--- config.mk ---
export PLATFORM = asap7
export DESIGN_NAME = ddr_ca_delay_ctrl_flat
export DESIGN_NICKNAME = d
export VERILOG_FILES = /design/src/rtl/ddr_ca_delay_ctrl_if.sv /design/src/rtl/ddr_ca_delay_ctrl.sv /design/src/flat_wrapper.sv
export SDC_FILE = /design/constraint.sdc
export NUM_CORES = 1
export LEC_CHECK = 0
export BUFFER_PORTS_ARGS = -buffer_cell BUFx2_ASAP7_75t_R
export CAP_MARGIN = 15
export CORE_MARGIN = 1
export CORE_UTILIZATION = 35
export CORNER = BC
export DETAILED_ROUTE_END_ITERATION = 10
export MAX_ROUTING_LAYER = M5
export PLACE_DENSITY = 0.63
export SYNTH_ARGS = -nofsm -noshare
export SYNTH_HDL_FRONTEND = slang
export SYNTH_SLANG_ARGS = --single-unit
--- constraint.sdc ---
# times in ps, capacitances in fF
create_clock -name fab_clk -period 1240 [get_ports fab_clk]
set_input_delay 62 -clock fab_clk [delete_from_list [all_inputs] [get_ports fab_clk]]
set_output_delay 62 -clock fab_clk [all_outputs]
set_load 5 [all_outputs]
--- src/rtl/ddr_ca_delay_ctrl_if.sv ---
// Command bus between the training/calibration sequencer and the CA delay-line controller.
//   cmd_valid / cmd_ready : request / accept handshake
//   cmd_op                : 00 LOAD, 01 INC, 10 DEC, 11 SET
//   cmd_lane / cmd_bcast  : target lane, or all lanes when cmd_bcast is high
//   cmd_value             : step count (INC/DEC) or absolute target tap (SET)
//   done / cmd_err        : one-cycle completion pulse and its status
interface ddr_ca_delay_ctrl_if #(
  parameter int unsigned LANE_W = 4,
  parameter int unsigned TAP_W  = 8
);
  logic              cmd_valid;
  logic              cmd_ready;
  logic [1:0]        cmd_op;
  logic [LANE_W-1:0] cmd_lane;
  logic              cmd_bcast;
  logic [TAP_W-1:0]  cmd_value;
  logic              done;
  logic              cmd_err;

  modport master (
    output cmd_valid, cmd_op, cmd_lane, cmd_bcast, cmd_value,
    input  cmd_ready, done, cmd_err
  );

  modport slave (
    input  cmd_valid, cmd_op, cmd_lane, cmd_bcast, cmd_value,
    output cmd_ready, done, cmd_err
  );
endinterface

--- src/rtl/ddr_ca_delay_ctrl.sv ---
// Delay-line controller for the DDR3 address/command IOD lanes.
// Takes one tap command at a time over the cmd bus, sequences LOAD / MOVE / DIRECTION
// pulses to the lane IODs, tracks every lane's tap count and aborts on out-of-range.
//   fab_clk, arst_n          : clock, asynchronous active-low reset
//   cmd                      : command bus (slave side)
//   delay_line_load/move     : per-lane one-cycle pulses, only on the selected lanes
//   delay_line_direction     : per-lane direction, 1 = increment, held between commands
//   delay_line_out_of_range  : per-lane IOD range flag, sampled on the last gap cycle
//   err_lane / err_clr       : sticky per-lane error flags and their clear
//   rd_lane / rd_tap         : registered tap readback
module ddr_ca_delay_ctrl #(
  parameter int unsigned NUM_LANES = 14,
  parameter int unsigned TAP_W     = 8,
  parameter int unsigned MAX_TAP   = 255,
  parameter int unsigned RESET_TAP = 1,
  parameter int unsigned MOVE_GAP  = 4,
  localparam int unsigned LANE_W   = (NUM_LANES > 1) ? $clog2(NUM_LANES) : 1
) (
  input  logic                 fab_clk,
  input  logic                 arst_n,
  ddr_ca_delay_ctrl_if.slave   cmd,
  output logic [NUM_LANES-1:0] delay_line_load,
  output logic [NUM_LANES-1:0] delay_line_move,
  output logic [NUM_LANES-1:0] delay_line_direction,
  input  logic [NUM_LANES-1:0] delay_line_out_of_range,
  output logic [NUM_LANES-1:0] err_lane,
  input  logic                 err_clr,
  input  logic [LANE_W-1:0]    rd_lane,
  output logic [TAP_W-1:0]     rd_tap
);

  localparam logic [1:0] OpLoad = 2'b00;
  localparam logic [1:0] OpInc  = 2'b01;
  localparam logic [1:0] OpDec  = 2'b10;
  localparam logic [1:0] OpSet  = 2'b11;

  typedef enum logic [2:0] {StIdle, StLoad, StSetup, StMove, StGap, StFin} state_e;

  state_e               state_q, state_d;
  logic [NUM_LANES-1:0] mask_q, mask_d;
  logic                 inc_q, inc_d;
  logic [TAP_W-1:0]     rem_q, rem_d;
  logic [3:0]           gap_q, gap_d;
  logic                 err_q, err_d;
  logic [NUM_LANES-1:0] dir_q, dir_d;
  logic [NUM_LANES-1:0] err_lane_q;
  logic [TAP_W-1:0]     rd_tap_q;
  logic [TAP_W-1:0]     tap_q [NUM_LANES];

  logic [NUM_LANES-1:0] acc_mask;
  logic [NUM_LANES-1:0] limit_hit;
  logic [NUM_LANES-1:0] oor_hit;
  logic [NUM_LANES-1:0] err_set;
  logic [TAP_W-1:0]     cur_tap;
  logic [TAP_W-1:0]     rd_sel;
  logic                 lane_ok;

  // Lane decode, tracked-count lookups and the pre-move limit check.
  always_comb begin
    acc_mask  = '0;
    limit_hit = '0;
    cur_tap   = '0;
    rd_sel    = '0;
    for (int i = 0; i < NUM_LANES; i++) begin
      if (cmd.cmd_bcast || (cmd.cmd_lane == LANE_W'(i))) acc_mask[i] = 1'b1;
      if (cmd.cmd_lane == LANE_W'(i)) cur_tap = tap_q[i];
      if (rd_lane == LANE_W'(i)) rd_sel = tap_q[i];
      if (mask_q[i] && (inc_q ? (tap_q[i] == TAP_W'(MAX_TAP)) : (tap_q[i] == '0))) begin
        limit_hit[i] = 1'b1;
      end
    end
    lane_ok = cmd.cmd_bcast || (32'(cmd.cmd_lane) < NUM_LANES);
    oor_hit = mask_q & delay_line_out_of_range;
  end

  always_comb begin
    state_d = state_q;
    mask_d  = mask_q;
    inc_d   = inc_q;
    rem_d   = rem_q;
    gap_d   = gap_q;
    err_d   = err_q;
    dir_d   = dir_q;
    err_set = '0;
    unique case (state_q)
      StIdle: begin
        if (cmd.cmd_valid) begin
          mask_d = acc_mask;
          err_d  = 1'b0;
          if (!lane_ok) begin
            err_d   = 1'b1;
            state_d = StFin;
          end else begin
            unique case (cmd.cmd_op)
              OpLoad: state_d = StLoad;
              OpInc, OpDec: begin
                inc_d = (cmd.cmd_op == OpInc);
                rem_d = cmd.cmd_value;
                if (cmd.cmd_value == '0) begin
                  state_d = StFin;
                end else begin
                  state_d = StSetup;
                  dir_d   = (dir_q & ~acc_mask) | ((cmd.cmd_op == OpInc) ? acc_mask : '0);
                end
              end
              OpSet: begin
                if (cmd.cmd_bcast || (32'(cmd.cmd_value) > MAX_TAP)) begin
                  err_d   = 1'b1;
                  state_d = StFin;
                end else if (cmd.cmd_value == cur_tap) begin
                  state_d = StFin;
                end else begin
                  // SET becomes a relative move of |target - current| steps.
                  inc_d   = (cmd.cmd_value > cur_tap);
                  rem_d   = (cmd.cmd_value > cur_tap) ? (cmd.cmd_value - cur_tap)
                                                      : (cur_tap - cmd.cmd_value);
                  dir_d   = (dir_q & ~acc_mask) | ((cmd.cmd_value > cur_tap) ? acc_mask : '0);
                  state_d = StSetup;
                end
              end
              default: state_d = StFin;
            endcase
          end
        end
      end
      StLoad: state_d = StFin;
      StSetup: begin
        if (|limit_hit) begin
          err_set = limit_hit;
          err_d   = 1'b1;
          state_d = StFin;
        end else begin
          state_d = StMove;
        end
      end
      StMove: begin
        rem_d   = rem_q - TAP_W'(1);
        gap_d   = 4'(MOVE_GAP - 1);
        state_d = StGap;
      end
      StGap: begin
        if (gap_q != '0) begin
          gap_d = gap_q - 4'd1;
        end else if (|oor_hit) begin
          // The IOD flag is only trusted once the delay line has settled.
          err_set = oor_hit;
          err_d   = 1'b1;
          state_d = StFin;
        end else if (rem_q == '0) begin
          state_d = StFin;
        end else if (|limit_hit) begin
          err_set = limit_hit;
          err_d   = 1'b1;
          state_d = StFin;
        end else begin
          state_d = StMove;
        end
      end
      StFin: state_d = StIdle;
      default: state_d = StIdle;
    endcase
  end

  always_ff @(posedge fab_clk or negedge arst_n) begin
    if (!arst_n) begin
      state_q    <= StIdle;
      mask_q     <= '0;
      inc_q      <= 1'b0;
      rem_q      <= '0;
      gap_q      <= '0;
      err_q      <= 1'b0;
      dir_q      <= '0;
      err_lane_q <= '0;
      rd_tap_q   <= '0;
    end else begin
      state_q    <= state_d;
      mask_q     <= mask_d;
      inc_q      <= inc_d;
      rem_q      <= rem_d;
      gap_q      <= gap_d;
      err_q      <= err_d;
      dir_q      <= dir_d;
      // A new error outranks a simultaneous clear.
      err_lane_q <= (err_lane_q & ~{NUM_LANES{err_clr}}) | err_set;
      rd_tap_q   <= rd_sel;
    end
  end

  always_ff @(posedge fab_clk or negedge arst_n) begin
    if (!arst_n) begin
      for (int i = 0; i < NUM_LANES; i++) tap_q[i] <= TAP_W'(RESET_TAP);
    end else begin
      for (int i = 0; i < NUM_LANES; i++) begin
        if (mask_q[i] && (state_q == StLoad)) begin
          tap_q[i] <= TAP_W'(RESET_TAP);
        end else if (mask_q[i] && (state_q == StMove)) begin
          tap_q[i] <= inc_q ? (tap_q[i] + TAP_W'(1)) : (tap_q[i] - TAP_W'(1));
        end
      end
    end
  end

  assign cmd.cmd_ready         = (state_q == StIdle);
  assign cmd.done              = (state_q == StFin);
  assign cmd.cmd_err           = (state_q == StFin) && err_q;
  assign delay_line_load       = (state_q == StLoad) ? mask_q : '0;
  assign delay_line_move       = (state_q == StMove) ? mask_q : '0;
  assign delay_line_direction  = dir_q;
  assign err_lane              = err_lane_q;
  assign rd_tap                = rd_tap_q;

endmodule

--- src/flat_wrapper.sv ---
// flat-port wrapper written by rule: the top's interface ports become plain ports
module ddr_ca_delay_ctrl_flat 
#(
  parameter int unsigned NUM_LANES = 14,
  parameter int unsigned TAP_W     = 8,
  parameter int unsigned MAX_TAP   = 255,
  parameter int unsigned RESET_TAP = 1,
  parameter int unsigned MOVE_GAP  = 4,
  localparam int unsigned LANE_W   = (NUM_LANES > 1) ? $clog2(NUM_LANES) : 1
)
  (fab_clk, arst_n, delay_line_load, delay_line_move, delay_line_direction, delay_line_out_of_range, err_lane, err_clr, rd_lane, rd_tap, cmd_cmd_valid, cmd_cmd_op, cmd_cmd_lane, cmd_cmd_bcast, cmd_cmd_value, cmd_cmd_ready, cmd_done, cmd_cmd_err);
  ddr_ca_delay_ctrl_if #(.LANE_W((4)), .TAP_W(TAP_W)) cmd_i ();
  input  logic fab_clk;
  input  logic arst_n;
  output logic [NUM_LANES-1:0] delay_line_load;
  output logic [NUM_LANES-1:0] delay_line_move;
  output logic [NUM_LANES-1:0] delay_line_direction;
  input  logic [NUM_LANES-1:0] delay_line_out_of_range;
  output logic [NUM_LANES-1:0] err_lane;
  input  logic err_clr;
  input  logic [LANE_W-1:0] rd_lane;
  output logic [TAP_W-1:0] rd_tap;
  input wire logic [$bits(cmd_i.cmd_valid)-1:0] cmd_cmd_valid;
  input wire logic [$bits(cmd_i.cmd_op)-1:0] cmd_cmd_op;
  input wire logic [$bits(cmd_i.cmd_lane)-1:0] cmd_cmd_lane;
  input wire logic [$bits(cmd_i.cmd_bcast)-1:0] cmd_cmd_bcast;
  input wire logic [$bits(cmd_i.cmd_value)-1:0] cmd_cmd_value;
  output wire logic [$bits(cmd_i.cmd_ready)-1:0] cmd_cmd_ready;
  output wire logic [$bits(cmd_i.done)-1:0] cmd_done;
  output wire logic [$bits(cmd_i.cmd_err)-1:0] cmd_cmd_err;
  assign cmd_i.cmd_valid = cmd_cmd_valid;
  assign cmd_i.cmd_op = cmd_cmd_op;
  assign cmd_i.cmd_lane = cmd_cmd_lane;
  assign cmd_i.cmd_bcast = cmd_cmd_bcast;
  assign cmd_i.cmd_value = cmd_cmd_value;
  assign cmd_cmd_ready = cmd_i.cmd_ready;
  assign cmd_done = cmd_i.done;
  assign cmd_cmd_err = cmd_i.cmd_err;
  ddr_ca_delay_ctrl #(.NUM_LANES(NUM_LANES), .TAP_W(TAP_W), .MAX_TAP(MAX_TAP), .RESET_TAP(RESET_TAP), .MOVE_GAP(MOVE_GAP)) u_core (.fab_clk(fab_clk), .arst_n(arst_n), .cmd(cmd_i), .delay_line_load(delay_line_load), .delay_line_move(delay_line_move), .delay_line_direction(delay_line_direction), .delay_line_out_of_range(delay_line_out_of_range), .err_lane(err_lane), .err_clr(err_clr), .rd_lane(rd_lane), .rd_tap(rd_tap));
endmodule
==> results.md <==
* Register area at 67.9 µm²
* TritonCTS Buffers at 17
* Switching Power at 0.000812 W
* Flop2flop setup slack at 757 ps
* M4 wire len at 707 µm
* Vias at 19800
* Fin util at 38.4%
* Clock Power Share at 15.1%
* WL M2 at 2400 µm
* Critical setup path kind: input port to flip-flop
* Avg Inst Size Synth at 0.119 µm²
* Share of post-route cells with drive strength above 1 at 21.7%
* Largest net degree at the start of global routing at 79
* Crit path launch type: input port
* DRC violation count after routing at 0
* Slew Limit Fails at 0
* Final Hold Vio Count at 0
* # Post-CTS Setup Buffers at 0
* YS warnings at 1
* Largest fanout on the critical path at 40
* P_int at 0.000876 W
* Ys async rst share at 100%
* Row count at 94
* Most common cell after layout, fill and taps aside: INVx1
* Area Overhead vs Synth at 8.21%
* Worst slew margin at 34.5%
* M3 Routed Length at 3460 µm
* Slew @ Worst Pin at 210 ps
* Pleak at 142 nW
* Crit path arrival time at 600 ps
* WL/cell at 2.90 µm
* CTS tree: built
* Status: completed
* Overall Power at 0.00169 W
* Clk Latency, worst-skew pair at 68 ps
* Setup crit end kind: flip-flop
* Via count of the first global-routing pass at 17000
* Routed Antenna Nets at 0
* CTS Sinks at 179
* Total Die Area at 765 µm²
* Ys flop type: DFFASRHQNx1
* FF-to-FF Start: u_core.state_q[2]
* Period minus WS final at 557 ps
* Seq/Total Area, Yosys at 29.4%
* Cts-stage hold buffer count at 0
* RSZ-0062 raised after global routing: false
* Setup TNS Final at 0 ps
* Root Buffer: BUFx8
* Achievable Freq at 1790 MHz
* First-pass GRT wire length at 9930 µm
* Max Cap Violations at 0
* Post-CTS sizing at 0
* Gate power share at 54.8%
* Cell Pwr Density at 6760 nW/µm²
* Reg clk slew, reported paths at 10 ps
* Initial core utilization at 35.5%
* CTS H-tree lvls at 4
* FF+latch count, synth at 179
* Starting DRT DRC Count at 670
* Worst reg-to-reg path cell count at 6
* Number of port buffers at 103
* # setup viols final at 0
* GRT Total Usage at 13.5%
* Total Wirelength at 6810 µm
* Area taken by multi-input logic gates at 140 µm²
* Worst path required time at 1283 ps
* Final period util at 45.0%
* Max clock buf depth at 2
* Die Wd at 27.7 µm
* Synth cell types at 53
* Core Box Area at 650 µm²
* Die Y at 27.7 µm
* Nets at 2155
* Reg2reg end: u_core.delay_line_direction[6]
* Global route overflow at 0
* Final HPWL DP at 5130 µm
* Fill count at 3330
* Cells after Synth at 1941
* Diodes inserted at 0
* Max Clock Skew at 11.3 ps
* Sw Ratio at 48.1%
* Routability cong. at 0.732
* Sequential Power Share at 30.0%
* Commonest cells after routing, fill and taps aside: INVx1, AO21x1, AND3x1
* Drt via density at 8.43
* Peak VDD IR at 1.71 mV
* Drt pass-1 iters at 5
* Syn Std Cell Area at 231 µm²
* Worst min path class: input port to async pin
* Ports at 104
## per-stage QoR
stage	hold WS, ps	setup WS, ps	area [µm²]	cells
after global routing	8.78	675	249	2351
final	6.81	683	249	2351
after floorplan	36.2	805	238	2119
after global placement	44.0	655	242	2319
after detailed placement	44.3	645	242	2319
after CTS	11.0	706	249	2351
## power groups by stage
stage	logic (W)	registers (W)	clock network, W
6_report	0.000925	0.000507	0.000255
5_1_grt	0.000959	0.000513	0.000264
4_1_cts	0.000918	0.000503	0.000257
3_5_place_dp	0.000916	0.000506	0
3_3_place_gp	0.000909	0.000506	0
2_1_floorplan	0.000883	0.000402	0
## worst max-delay path by stage
stage | start | endpoint | slack, ps
after floorplan | cmd_cmd_lane[2] | u_core.rem_q[1] | 805
after global placement | cmd_cmd_lane[0] | u_core.delay_line_direction[4] | 655
after detailed placement | cmd_cmd_lane[0] | u_core.delay_line_direction[5] | 645
after CTS | cmd_cmd_lane[0] | u_core.delay_line_direction[5] | 706
after global routing | cmd_cmd_lane[0] | u_core.delay_line_direction[1] | 675
final | cmd_cmd_lane[0] | u_core.delay_line_direction[5] | 683
## cells by family (layout without fill, tap and decap cells)
| kind of cell | after synthesis | after routing | synth area share, % |
|---|---|---|---|
| AO/OA/AOI/OAI | 576 | 576 | 27.5 |
| XOR/XNOR | 38 | 38 | 2.66 |
| buffers and inverters | 398 | 394 | 9.70 |
| flip-flops | 179 | 179 | 29.4 |
| other | 1 | 179 | 0.0190 |
| adder cells (fa/ha/maj) | 21 | 21 | 1.70 |
| AND/OR/NAND/NOR | 728 | 728 | 29.0 |
## layout make-up
| class | count | share of cell area [%] |
|---|---|---|
| tie cells | 179 | 3.14 |
| repair buffers | 111 | 3.33 |
| well taps | 236 | 2.76 |
| clock inverters | 8 | 0.304 |
| multi-input cells | 1363 | 56.2 |
| clock buffers | 24 | 2.63 |
| inverters | 251 | 4.41 |
| flip-flops and latches | 179 | 27.2 |
## synthesized netlist by cell type (38+ instances only)
cell           n  area share (%)
DFFASRHQNx1  179              29
INVx1        250             4.7
AO32x1        39             2.0
NAND2x1       95             3.6
OR3x1        111             4.2
AND2x2        78             3.0
AO21x1       216             8.2
AND4x1        44             1.9
OAI21x1       89             4.5
NOR2x1        74             2.8
BUFx2        135             4.3
OA21x2        86             3.8
OR2x2         38             1.4
OR4x1         52             2.3
AND3x1       190             7.2
## worst max-delay path, stage by stage
cell and delay [ps]:
BUFx2 52, INVx1 79, OR3x1 46, OA222x2 28, OA211x2 27, OA21x2 23, XNOR2x2 27, OR3x1 21
OR5x1 41, OAI21x1 11, AO221x2 27, NOR2x1 11, AND3x1 70, NAND2x1 26, AO21x1 18
## layer usage
layer,GRT usage [%],share of wire [%],vias to the layer above
M7,-,0,-
M6,-,0,0
M5,2.74,3.5,0
M4,2.05,10,189
M3,21.8,51,1583
M2,24.0,35,11100
M1,-,-,6954
## state kept, by name, indices dropped and copies added, names as in the netlist
name                         flops
u_core.tap_q                   112
u_core.delay_line_direction     14
u_core.err_lane                 14
u_core.mask_q                   14
u_core.rd_tap                    8
u_core.rem_q                     8
u_core.gap_q                     4
u_core.state_q                   3
u_core.err_q                     1
u_core.inc_q                     1
Note: power is estimated with default switching activity, not from simulation.
